## src/rtl/sub_arb_pkg.sv

```systemverilog
// rtl/sub_arb_pkg.sv - shared types, defaults and round-robin pick function for sub_arbiter
package sub_arb_pkg;

  localparam int DATA_W_DEF = 4;
  localparam int MAX_REQ    = 8;
  localparam int PTR_W      = 3;

  typedef enum logic {
    EMPTY = 1'b0,
    FULL  = 1'b1
  } sub_state_t;

  typedef struct packed {
    logic [DATA_W_DEF-1:0] mag;
    logic                  neg;
    logic [PTR_W-1:0]      id;
  } sub_rsp_t;

  // One-hot grant: first set bit of valid at or above ptr, wrapping within n requesters.
  function automatic logic [MAX_REQ-1:0] rr_pick(
    input logic [MAX_REQ-1:0] valid,
    input logic [PTR_W-1:0]   ptr,
    input int                 n
  );
    logic [MAX_REQ-1:0] grant;
    logic               found;
    int                 idx;
    logic [PTR_W-1:0]   sel;
    grant = '0;
    found = 1'b0;
    for (int k = 0; k < MAX_REQ; k++) begin
      idx = (int'(ptr) + k) % n;
      sel = idx[PTR_W-1:0];
      if ((k < n) && !found && valid[sel]) begin
        grant[sel] = 1'b1;
        found      = 1'b1;
      end
    end
    return grant;
  endfunction

endpackage

```

## src/rtl/sub_magnitude.sv

```systemverilog
// rtl/sub_magnitude.sv - combinational sign-magnitude subtract |a-b| with borrow sign
module sub_magnitude
  import sub_arb_pkg::*;
#(
  parameter int DATA_W = DATA_W_DEF
) (
  input  logic [DATA_W-1:0] a,
  input  logic [DATA_W-1:0] b,
  output logic [DATA_W-1:0] mag,
  output logic              neg
);

  logic [DATA_W:0] diff;

  // Extra bit carries the borrow; on borrow the magnitude is recomputed as b-a.
  always_comb begin
    diff = {1'b0, a} - {1'b0, b};
    neg  = diff[DATA_W];
    mag  = neg ? (b - a) : diff[DATA_W-1:0];
  end

endmodule

```

## src/rtl/sub_arbiter.sv

```systemverilog
// rtl/sub_arbiter.sv - round-robin arbiter sharing one subtractor, registered output (optional SUB_ARB_STATS_EN grant counters)
module sub_arbiter
  import sub_arb_pkg::*;
#(
  parameter int NREQ   = 4,
  parameter int DATA_W = DATA_W_DEF,
  parameter int ID_W   = 2
) (
  input  logic                   clk,
  input  logic                   rst_n,
  input  logic [NREQ-1:0]        req_valid,
  input  logic [NREQ*DATA_W-1:0] req_a,
  input  logic [NREQ*DATA_W-1:0] req_b,
  output logic [NREQ-1:0]        req_ready,
  output logic                   rsp_valid,
  input  logic                   rsp_ready,
  output logic [DATA_W-1:0]      rsp_mag,
  output logic                   rsp_neg,
  output logic [ID_W-1:0]        rsp_id
`ifdef SUB_ARB_STATS_EN
  ,
  input  logic                   stats_clr,
  output logic [NREQ*8-1:0]      grant_cnt
`endif
);

  sub_state_t         state;
  logic [ID_W-1:0]    ptr;
  logic [ID_W-1:0]    win_idx;
  logic [ID_W-1:0]    ptr_next;
  logic [MAX_REQ-1:0] valid_ext;
  logic [MAX_REQ-1:0] pick;
  logic               unused_pick;
  logic               can_accept;
  logic               handshake;
  logic [DATA_W-1:0]  sel_a;
  logic [DATA_W-1:0]  sel_b;
  logic [DATA_W-1:0]  sub_mag;
  logic               sub_neg;

  // Widen the request vector to the pick function's fixed width.
  always_comb begin
    valid_ext            = '0;
    valid_ext[NREQ-1:0]  = req_valid;
  end

  assign pick        = rr_pick(valid_ext, PTR_W'(ptr), NREQ);
  assign unused_pick = |pick;

  // A slot is free when empty or when the held result leaves on this edge.
  assign can_accept = (state == EMPTY) | (rsp_valid & rsp_ready);
  assign req_ready  = (rst_n & can_accept) ? pick[NREQ-1:0] : '0;
  assign handshake  = |(req_valid & req_ready);

  // Route the granted requester's operands to the shared subtractor.
  always_comb begin
    win_idx = '0;
    sel_a   = '0;
    sel_b   = '0;
    for (int i = 0; i < NREQ; i++) begin
      if (req_ready[i]) begin
        win_idx = ID_W'(i);
        sel_a   = req_a[i*DATA_W +: DATA_W];
        sel_b   = req_b[i*DATA_W +: DATA_W];
      end
    end
    ptr_next = (win_idx == ID_W'(NREQ - 1)) ? '0 : win_idx + 1'b1;
  end

  sub_magnitude #(
    .DATA_W (DATA_W)
  ) u_sub (
    .a   (sel_a),
    .b   (sel_b),
    .mag (sub_mag),
    .neg (sub_neg)
  );

  // Output stage FSM: a new accept always loads, otherwise a consume empties the register.
  always_ff @(posedge clk or negedge rst_n) begin
    if (!rst_n) begin
      state     <= EMPTY;
      ptr       <= '0;
      rsp_valid <= 1'b0;
      rsp_mag   <= '0;
      rsp_neg   <= 1'b0;
      rsp_id    <= '0;
    end else if (handshake) begin
      state     <= FULL;
      ptr       <= ptr_next;
      rsp_valid <= 1'b1;
      rsp_mag   <= sub_mag;
      rsp_neg   <= sub_neg;
      rsp_id    <= win_idx;
    end else begin
      case (state)
        EMPTY: begin
          rsp_valid <= 1'b0;
        end
        FULL: begin
          if (rsp_ready) begin
            state     <= EMPTY;
            rsp_valid <= 1'b0;
          end
        end
        default: begin
          state     <= EMPTY;
          rsp_valid <= 1'b0;
        end
      endcase
    end
  end

`ifdef SUB_ARB_STATS_EN
  // Per-requester saturating handshake counters; clear wins over a same-edge grant.
  always_ff @(posedge clk or negedge rst_n) begin
    if (!rst_n) begin
      grant_cnt <= '0;
    end else begin
      for (int i = 0; i < NREQ; i++) begin
        if (stats_clr) begin
          grant_cnt[i*8 +: 8] <= 8'd0;
        end else if (req_valid[i] && req_ready[i] && (grant_cnt[i*8 +: 8] != 8'hFF)) begin
          grant_cnt[i*8 +: 8] <= grant_cnt[i*8 +: 8] + 8'd1;
        end
      end
    end
  end
`endif

endmodule
```

## config.mk

```make
export PLATFORM = ihp-sg13g2
export DESIGN_NAME = sub_arbiter
export DESIGN_NICKNAME = d
export VERILOG_FILES = /design/src/rtl/sub_arb_pkg.sv /design/src/rtl/sub_magnitude.sv /design/src/rtl/sub_arbiter.sv
export SDC_FILE = /design/constraint.sdc
export NUM_CORES = 1
export LEC_CHECK = 0
export BUFFER_PORTS_ARGS = -buffer_cell sg13g2_buf_2
export CAP_MARGIN = 20
export CORE_MARGIN = 30
export CORE_UTILIZATION = 45
export CTS_CLUSTER_DIAMETER = 40
export DETAILED_ROUTE_END_ITERATION = 8
export PLACE_DENSITY = 0.79
export SYNTH_ARGS = -nofsm -noshare
export SYNTH_HDL_FRONTEND = slang
export SYNTH_SLANG_ARGS = --single-unit
```

## constraint.sdc

```tcl
create_clock -name clk -period 2.9 [get_ports clk]
set_clock_uncertainty 0.05 [all_clocks]
set_input_delay 0.145 -clock clk [delete_from_list [all_inputs] [get_ports clk]]
set_output_delay 0.145 -clock clk [all_outputs]
set_load 0.03 [all_outputs]
```

==> results.sh, run 1 <==
export IMPL_drv_fanout=0
export IMPL_p_leak_nw=124
export IMPL_start_util_pct=47.4
export IMPL_grt_overflow=0
export IMPL_status="finished, final reports clean"
export IMPL_place_inst=216
export IMPL_hold_buffers=0
export IMPL_grt_usage_pct=5.11
export IMPL_fill_cells=253
export IMPL_core_rowCount=17
export IMPL_cp_data_required_time_ps=2910
export IMPL_clock_root_buffer="buf_2"
export IMPL_drive_gt1_share_pct=24.5
export IMPL_clockBufferDepth=2
export IMPL_dr_pass1_iters=4
export IMPL_antenna_found_initial=0
export IMPL_cts_buffers=3
export IMPL_r2r_slack_ps=530
export IMPL_muxShareOfSynthArea_pct=1.79
export IMPL_timing_final_max_slew_violations=0
export IMPL_fin_crit_ps=2370
export IMPL_grt_pass1_vias=1411
export IMPL_synth_simple_area_share_pct=37.7
export IMPL_path_clk_slew_ps=70
export IMPL_ant_nets=0
export IMPL_switchingPower_mw=0.370
export IMPL_ir_drop_mv=1.16
export IMPL_preCtsSetupSlack_ps=527
export IMPL_synthXorXnorAreaFrac_pct=0.715
export IMPL_power_mw=0.898
export IMPL_drc=0
export IMPL_grt_max_degree=9
export IMPL_post_route_util_pct=58.1
export IMPL_drtIter0Drc=114
export IMPL_finalHoldViolations=0
export IMPL_pin_count=51
export IMPL_yosys_warnings=1
export IMPL_syn_area_per_cell_um2=12.3
export IMPL_combinationalPowerShare_pct=56.3
export IMPL_io_buffers=50
export IMPL_placed_cell_area_mm2=0.00246
export IMPL_min_path_type="in2async"
export IMPL_whs_ps=119
export IMPL_end_kind="flip-flop"
export IMPL_finalWorstSetupSlack_ps=529
export IMPL_p_clk_share_pct=5.9
export IMPL_crit_type="reg2reg"
export IMPL_p_int_mw=0.529
export IMPL_setup_tns_final_ps=0
export IMPL_pwr_density_cell_mw_per_mm2=361
export IMPL_fin_nets=260
export IMPL_crit_fanout=8
export IMPL_cts_resized=0
export IMPL_synthCells=165
export IMPL_fmax_mhz=422
export IMPL_final_setup_viol_count=0
export IMPL_synth_fp_nets=204
export IMPL_routed_wl_um=6080
export IMPL_ys_types=23
export IMPL_core_area_mm2=0.00429
export IMPL_rsz0062_at_grt="no"
export IMPL_power_frac_seq_pct=37.9
export IMPL_grt_pass1_wl_um=9180
export IMPL_syn_area_mm2=0.00203
export IMPL_htreeDepth=1
export IMPL_synth_seq_area_share_pct=26.5
export IMPL_taps=0
export IMPL_viasPerCell=6.57
export IMPL_cts_tree="built"
export IMPL_die_area_mm2=0.0162
export IMPL_synth_comb_area_leader="simple AND/OR/NAND/NOR gates"
export IMPL_slew_headroom_pct=83.8
export IMPL_synth_seq_cells=11
export IMPL_switching_share_pct=41.2
export IMPL_cts_sinks=11
export IMPL_worstMarginPinSlew_ps=407
export IMPL_gp_congestion=0.620
export IMPL_post_cts_setup_buffers=0
export IMPL_clk_latency_ps=170
export IMPL_fin_area_mm2=0.00249
export IMPL_hpwlAfterDp_um=5350
export IMPL_synth_compound_area_share_pct=25.3
export IMPL_syn_to_final_growth_pct=22.7
export IMPL_cp_start_kind="flip-flop"
export IMPL_final_cell_mix="53 x buf_2, 23 x nand2_1, 14 x o21ai_1, 14 x nand3_1, 12 x inv_1"
export IMPL_num_vias=1446
export IMPL_cp_data_arrival_time_ps=2380
export IMPL_cap_viol_max_count=0
export IMPL_period_share_pct=81.8
export IMPL_diodes=0
export IMPL_finalNonFillerCells=220
export IMPL_wire_per_inst_um=27.7
export IMPL_die_w_um=127
export IMPL_mostFrequentLayoutCell="buf_2"
export IMPL_die_h_um=127
==> synthesized netlist by cell type, drive strengths merged <==
cell type	n	share of area, %
nand2	23	8.2
a22oi	11	5.9
mux2	2	1.8
a221oi	5	3.6
or2	4	1.8
a21oi	6	2.7
o21ai	14	6.3
nor2	7	2.5
a21o	11	6.9
nand3	14	6.3
nor3	4	1.8
nand3b	5	3.1
nor2b	3	1.3
inv	12	3.5
and2	5	2.2
nand4	10	5.4
buf	8	4.5
dfrbpq	11	27
and3	6	3.8
xnor2	1	0.72
nand2b	3	1.3
==> critical path: stages (launching register included) <==
cell and delay (ps):
dfrbpq_1 200, buf_1 140, a21o_1 130, a221oi_1 310, and2_1 170, a22oi_1 80
a221oi_1 370, o21ai_1 220, a221oi_1 200, mux2_1 190, nand3b_1 50, mux2_1 160
==> power by group through the flow <==
stage                     sequential (mW)  clock, mW  combinational (mW)
after floorplan                     0.388          0               0.327
after global placement              0.341          0               0.487
after detailed placement            0.343          0               0.507
after CTS                           0.341     0.0531               0.507
after global routing                0.345     0.0594               0.560
final                               0.340     0.0528               0.506
==> logic make-up after synthesis <==
family                 after synthesis
multiplexers                         2
XOR/XNOR                             1
AND/OR/NAND/NOR                     84
flip-flops                          11
AO/OA/AOI/OAI                       47
buffers and inverters               20
==> registers in the layout (all words and copies together), names as in the netlist <==
signal	cells
ptr	2
rsp_id	2
rsp_mag	4
rsp_neg	1
rsp_valid	1
state	1
==> metal layers <==
metal / global-route usage, % / vias up / wire length, um
Metal5: 0 / - / 0
Metal3: 8.35 / 81 / 2830
Metal1: - / 715 / -
Metal4: 0.173 / 0 / 369
Metal2: 12.4 / 650 / 2880
==> cell type report <==
type,count,area (um^2),share of cell area (%)
repair buffers,59,519,20.8
clock inverters,1,5.44,0.218
flip-flops and latches,11,539,21.6
inverters,12,70.8,2.84
multi-input cells,134,1330,53.4
clock buffers,3,27.2,1.09
==> worst paths after layout <==
check / start / endpoint / cells after the start
worst max-delay path: ptr[1] / rsp_mag[1] / 11
worst max register to register: ptr[1] / rsp_mag[1] / 11
worst min-delay path: rst_n / ptr[1] / 1
min in group clk: rsp_ready / state / 3
max in group asynchronous: rst_n / rsp_mag[2] / 2
worst min register to register: rsp_mag[2] / rsp_mag[2] / 2
No activity file was read; power rests on OpenSTA's default activity.
==> run 2, diff against run 1 <==
Settings changed: ABC_AREA set to 1, PLACE_DENSITY 0.79 to 0.8.
Clock period 2.9 ns to 1.9 ns, I/O delays scaled along.
==> run 2 against run 1 <==
- the run now ends with setup timing unresolved
- clock-buffer cell count did not move
- global-route usage fell by 0.49 points
- power rose to 2.7 times the previous value
- largest cell class unchanged
- highest routed layer is now Metal5
==> results.sh, run 2 <==
export IMPL_status="finished, violations left"
export IMPL_violations="setup timing"
export IMPL_hold_buffers=0
export IMPL_r2r_cells=23
export IMPL_rsz0062_at_grt="yes"
export IMPL_htreeDepth=1
export IMPL_fin_crit_ps=1980
export IMPL_clockBufferDepth=2
export IMPL_setup_tns_final_ps=-259
export IMPL_r2r_end="rsp_mag[1]"
export IMPL_finalHoldViolations=0
export IMPL_dr_wl_metal4_um=175
export IMPL_synth_common_cells="44 x nand2_1, 30 x nand3_1, 25 x inv_1, 25 x nand2_2, 25 x nor2_1"
export IMPL_period_share_pct=104
export IMPL_placed_cell_area_mm2=0.00287
export IMPL_grt_usage_pct=4.62
export IMPL_taps=0
export IMPL_grt_pass1_vias=1579
export IMPL_core_rowCount=18
export IMPL_preCtsSetupSlack_ps=-36.3
export IMPL_die_area_mm2=0.0174
export IMPL_synth_seq_area_share_pct=23.2
export IMPL_core_area_mm2=0.00487
export IMPL_hpwlAfterDp_um=5090
export IMPL_dr_pass1_iters=4
export IMPL_num_vias=1617
export IMPL_synth_seq_cells=11
export IMPL_drc=0
export IMPL_top_usage_layer="Metal2"
export IMPL_use_metal4_pct=0.0520
export IMPL_cp_data_arrival_time_ps=1990
export IMPL_ys_flop_type="dfrbpq_1"
export IMPL_r2r_slack_ps=-80
export IMPL_drive_gt1_share_pct=35.7
export IMPL_slew_headroom_pct=91.3
export IMPL_power_mw=2.41
export IMPL_min_path_type="in2async"
export IMPL_ir_drop_mv=14.3
export IMPL_final_setup_viol_count=4
export IMPL_fmax_mhz=505
export IMPL_diodes=0
export IMPL_regMostFlops="rsp_mag"
export IMPL_cp_data_required_time_ps=1910
export IMPL_syn_area_per_cell_um2=10.8
export IMPL_clk_latency_ps=170
export IMPL_io_buffers=50
export IMPL_antenna_found_initial=0
export IMPL_syn_area_mm2=0.00233
export IMPL_pin_count=51
export IMPL_syn_to_final_growth_pct=34.2
export IMPL_metal3_usage_pct=7.83
export IMPL_grtUsagemetal2_pct=10.9
export IMPL_ant_nets=0
export IMPL_die_h_um=132
export IMPL_synthCells=216
export IMPL_timing_final_max_slew_violations=0
export IMPL_whs_ps=71.5
export IMPL_wl_metal2_um=3230
export IMPL_synth_top_area_cell="dfrbpq_1"
export IMPL_seq_area_um2=543
export IMPL_finalWorstSetupSlack_ps=-80.3
export IMPL_viasPerCell=5.25
export IMPL_finalNonFillerCells=308
export IMPL_routed_wl_um=6250
export IMPL_synth_fp_nets=255
export IMPL_fill_cells=295
export IMPL_mostFrequentLayoutCell="buf_2"
export IMPL_largest_reg_flops=4
export IMPL_dr_wl_metal3_um=2840
export IMPL_drtIter0Drc=95
export IMPL_start_util_pct=47.8
export IMPL_fin_area_mm2=0.00312
export IMPL_multi_input_area_mm2=0.00156
export IMPL_cap_viol_max_count=0
export IMPL_gp_congestion=0.586
export IMPL_final_cell_mix="53 x buf_2, 40 x nand2_1, 37 x buf_1"
export IMPL_pwr_density_cell_mw_per_mm2=771
export IMPL_cts_buffers=3
export IMPL_grt_pass1_wl_um=9240
export IMPL_grt_max_degree=9
export IMPL_yosysTopAreaCellShare_pct=23.2
export IMPL_r2r_start="ptr[0]"
export IMPL_cp_start_kind="flip-flop"
export IMPL_yosysMostFrequentCell="nand2_1"
export IMPL_yosys_warnings=1
export IMPL_crit_fanout=8
export IMPL_place_inst=283
export IMPL_drv_fanout=0
export IMPL_clock_root_buffer="buf_4"
export IMPL_cts_tree="built"
export IMPL_worstMarginPinSlew_ps=218
export IMPL_ys_types=25
export IMPL_wire_per_inst_um=20.3
export IMPL_cts_sinks=11
export IMPL_path_clk_slew_ps=40
export IMPL_fin_nets=348
export IMPL_reg_largest_list="rsp_mag (4), ptr (2), rsp_id (2)"
export IMPL_ys_top_cells_by_area="dfrbpq_1 23%, nand2_1 14%, nand2_2 12%, nand3_1 12%, nor2_1 7.8%"
export IMPL_p_leak_nw=124
export IMPL_grt_overflow=0
export IMPL_end_kind="flip-flop"
export IMPL_crit_type="reg2reg"
export IMPL_die_w_um=132
export IMPL_post_route_util_pct=64.1
## run 2: cell count changes after synthesis, sizes merged, moves of 4 or more
cell / delta
a21o: -11
a221oi: -5
a22oi: -9
and3: -6
buf: -5
inv: +19
nand2: +46
nand3: +16
nand4: -9
nor2: +23
nor2b: +7
o21ai: -6
or2: -4
## run 2: worst max-delay path by stage
stage | endpoint | from | depth (start not counted)
after floorplan | rsp_mag[3] | ptr[0] | 20
after global placement | rsp_mag[3] | ptr[0] | 22
after detailed placement | rsp_mag[3] | ptr[1] | 18
after CTS | rsp_mag[3] | ptr[0] | 21
after global routing | rsp_mag[3] | ptr[0] | 22
final | rsp_mag[1] | ptr[0] | 23
## run 2: area by class of cell
cell class	instances	share of cell area [%]
clock buffer	3	1.40
clock inverter	1	0.174
inverter	31	6.34
multi-input combinational	171	49.9
sequential	11	17.4
timing repair buffer	91	24.8
## run 2: cells by family after synthesis
| kind of cell | count (synthesis) | share of synthesized area [%] |
|---|---|---|
| xor gates and xnor gates | 1 | 0.624 |
| buffers and inverters | 34 | 11.8 |
| DFF | 11 | 23.2 |
| AOI/OAI and AO/OA | 18 | 7.17 |
| and+or+nand+nor | 152 | 57.3 |
## run 2: report_power, final
part | switching [mW] | internal (mW)
clock | 0.0511 | 0.0596
combinational | 1.04 | 0.698
sequential | 0.0443 | 0.509
total | 1.14 | 1.27
## run 2: layer usage
| metal | vias up | part of all wire (%) |
|---|---|---|
| Metal5 | - | 0.032 |
| Metal2 | 705 | 52 |
| Metal3 | 37 | 45 |
| Metal1 | 873 | - |
| Metal4 | 2 | 2.8 |
## run 2: repair_timing
| item | 4_1_cts | 5_1_grt |
|---|---|---|
| setup buffers | 9 | 12 |
| setup endpoints to repair | 3 | 4 |
| pin swaps | 10 | 11 |
| gates resized for setup | 11 | 4 |
## run 2: worst max-delay path, stage by stage (launching register included)
cell,delay [ps]
dfrbpq_2,200
buf_2,100
nand2_2,60
inv_2,40
nor2_2,40
nand2_2,40
nand2_2,50
nor2_2,130
nand3_1,150
nand3_1,100
nand2_2,110
buf_1,90
nor2b_1,60
a21oi_1,50
nand2_2,70
nor2_2,40
nor2_1,80
nand2_2,80
nand2_2,50
buf_2,90
nand2b_2,40
nand2_1,40
nand2b_1,60
nand3_1,30
==> run 3, diff against run 2 <==
Settings changed: CORE_MARGIN 30 to 35, CTS_BUF_LIST set to sg13g2_buf_16, RECOVER_POWER set to 100.
==> run 3 against run 2 <==
- the run still ends with setup timing unresolved
- maximum frequency increased by 0.32%
- sequential power increased by 1%
- largest cell class unchanged
- global-route usage decreased by 0.15 points
- die area increased by 16%
- cell area increased by 8.0%
- cell count increased by 4.5%
- critical path depth increased by 2
- core utilization increased by 5.1 points
==> results.sh, run 3 (synthesis gave the netlist of run 2 again) <==
export IMPL_clk_latency_ps=120
export IMPL_drc=0
export IMPL_clock_root_buffer="buf_16"
export IMPL_io_buffers=50
export IMPL_die_h_um=142
export IMPL_htreeDepth=1
export IMPL_drive_gt1_share_pct=36.3
export IMPL_grt_max_degree=9
export IMPL_rsz0062_at_grt="yes"
export IMPL_critPathMostFrequentCell="nand2_2"
export IMPL_post_route_util_pct=69.2
export IMPL_cp_start_kind="flip-flop"
export IMPL_start_util_pct=47.8
export IMPL_core_area_mm2=0.00487
export IMPL_regMostFlops="rsp_mag"
export IMPL_taps=0
export IMPL_hold_start="rsp_ready"
export IMPL_critical_path_max_stage_delay_ps=200
export IMPL_finalWorstSetupSlack_ps=-74.0
export IMPL_die_w_um=142
export IMPL_grt_pass1_wl_um=10100
export IMPL_syn_to_final_growth_pct=44.9
export IMPL_fmax_mhz=507
export IMPL_cts_tree="built"
export IMPL_place_inst=284
export IMPL_routed_wl_um=7100
export IMPL_drv_fanout=0
export IMPL_final_cell_mix="57 x buf_1, 46 x buf_2, 35 x nand2_1"
export IMPL_clockBufferDepth=2
export IMPL_cap_viol_max_count=0
export IMPL_crit_slowest_cell="dfrbpq_2"
export IMPL_wire_per_inst_um=22.0
export IMPL_seq_area_um2=543
export IMPL_grt_pass1_vias=1621
export IMPL_period_share_pct=104
export IMPL_grt_usage_pct=4.47
export IMPL_cp_data_arrival_time_ps=1930
export IMPL_multi_input_area_mm2=0.00160
export IMPL_hpwlAfterDp_um=5350
export IMPL_critPathLaunch="ptr[0]"
export IMPL_cp_top_family="simple AND/OR/NAND/NOR gates"
export IMPL_finalHoldViolations=0
export IMPL_path_clk_slew_ps=20
export IMPL_hold_buffers=0
export IMPL_critPathBufInv=4
export IMPL_slew_headroom_pct=92.3
export IMPL_fin_area_mm2=0.00337
export IMPL_preCtsSetupSlack_ps=-97.3
export IMPL_min_path_type="in2reg"
export IMPL_p_leak_nw=116
export IMPL_die_area_mm2=0.0201
export IMPL_end_kind="flip-flop"
export IMPL_dr_pass1_iters=4
export IMPL_fill_cells=262
export IMPL_ir_drop_mv=8.13
export IMPL_status="finished, violations left"
export IMPL_cts_buffers=3
export IMPL_mostFrequentLayoutCell="buf_1"
export IMPL_crit_type="reg2reg"
export IMPL_placed_cell_area_mm2=0.00289
export IMPL_fin_nets=362
export IMPL_finalNonFillerCells=322
export IMPL_viasPerCell=5.37
export IMPL_setup_tns_final_ps=-195
export IMPL_r2r_start="ptr[0]"
export IMPL_core_rowCount=18
export IMPL_grt_overflow=0
export IMPL_final_setup_viol_count=3
export IMPL_pin_count=51
export IMPL_diodes=0
export IMPL_num_vias=1728
export IMPL_pwr_density_cell_mw_per_mm2=808
export IMPL_fin_crit_ps=1970
export IMPL_gp_congestion=0.588
export IMPL_timing_final_max_slew_violations=0
export IMPL_worstMarginPinSlew_ps=193
export IMPL_antenna_found_initial=0
export IMPL_reg_largest_list="rsp_mag (4), ptr (2), rsp_id (2)"
export IMPL_largest_reg_flops=4
export IMPL_cts_sinks=11
export IMPL_cp_data_required_time_ps=1850
export IMPL_drtIter0Drc=98
export IMPL_ant_nets=0
export IMPL_violations="setup timing"
export IMPL_crit_fanout=7
export IMPL_r2r_slack_ps=-70
[run 3: cell types whose count changed in the layout (fill, tap and decap cells not counted), sizes merged]
cell,before,now
buf,94,108
[run 3: worst min-delay path: cells and delay by family]
kind / cells / cell delay (ps)
AND/OR/NAND/NOR: 3 / 130
buffers and inverters: 1 / 50
[run 3: final timing paths]
kind | end | depth (start not counted)
setup / recovery | rsp_mag[3] | 25
hold / removal | rsp_valid | 4
setup reg to reg | rsp_mag[3] | 25
hold reg to reg | rsp_neg | 2
max in group asynchronous | rsp_mag[3] | 2
min in group asynchronous | ptr[1] | 1
[run 3: layout make-up]
class	instances	area share, %
multi-input cells	171	47.5
repair buffers	105	26.1
flip-flops and latches	11	16.1
inverters	31	6.09
clock buffers	3	4.04
clock inverters	1	0.162
[run 3: power by group]
group	total (mW)	switching, mW	internal, mW
Sequential	0.560	0.0486	0.511
Clock	0.302	0.0707	0.231
Combinational	1.86	1.11	0.753
Total	2.72	1.23	1.50
[run 3: metrics by stage]
stage                     power (mW)  hold slack (ps)
after floorplan                 1.70              142
after global placement          2.07              239
after detailed placement        2.10              241
after CTS                       2.57              131
after global routing            2.92              150
final                           2.72              136
[run 3: what timing repair did]
action,CTS,global route
pin swaps,16,17
resized for setup,12,19
cloned,0,0
hold endpoints to repair,0,0
setup buffers,24,13
setup endpoints to repair,3,4
[run 3: per-layer routing]
layer | routed length, um | vias up | share of wire [%] | track usage (%)
Metal3 | 3260 | 56 | 46 | 7.59
Metal1 | - | 900 | - | -
Metal2 | 3590 | 772 | 51 | 10.6
Metal5 | 0 | - | 0 | 0
Metal4 | 241 | 0 | 3.4 | 0
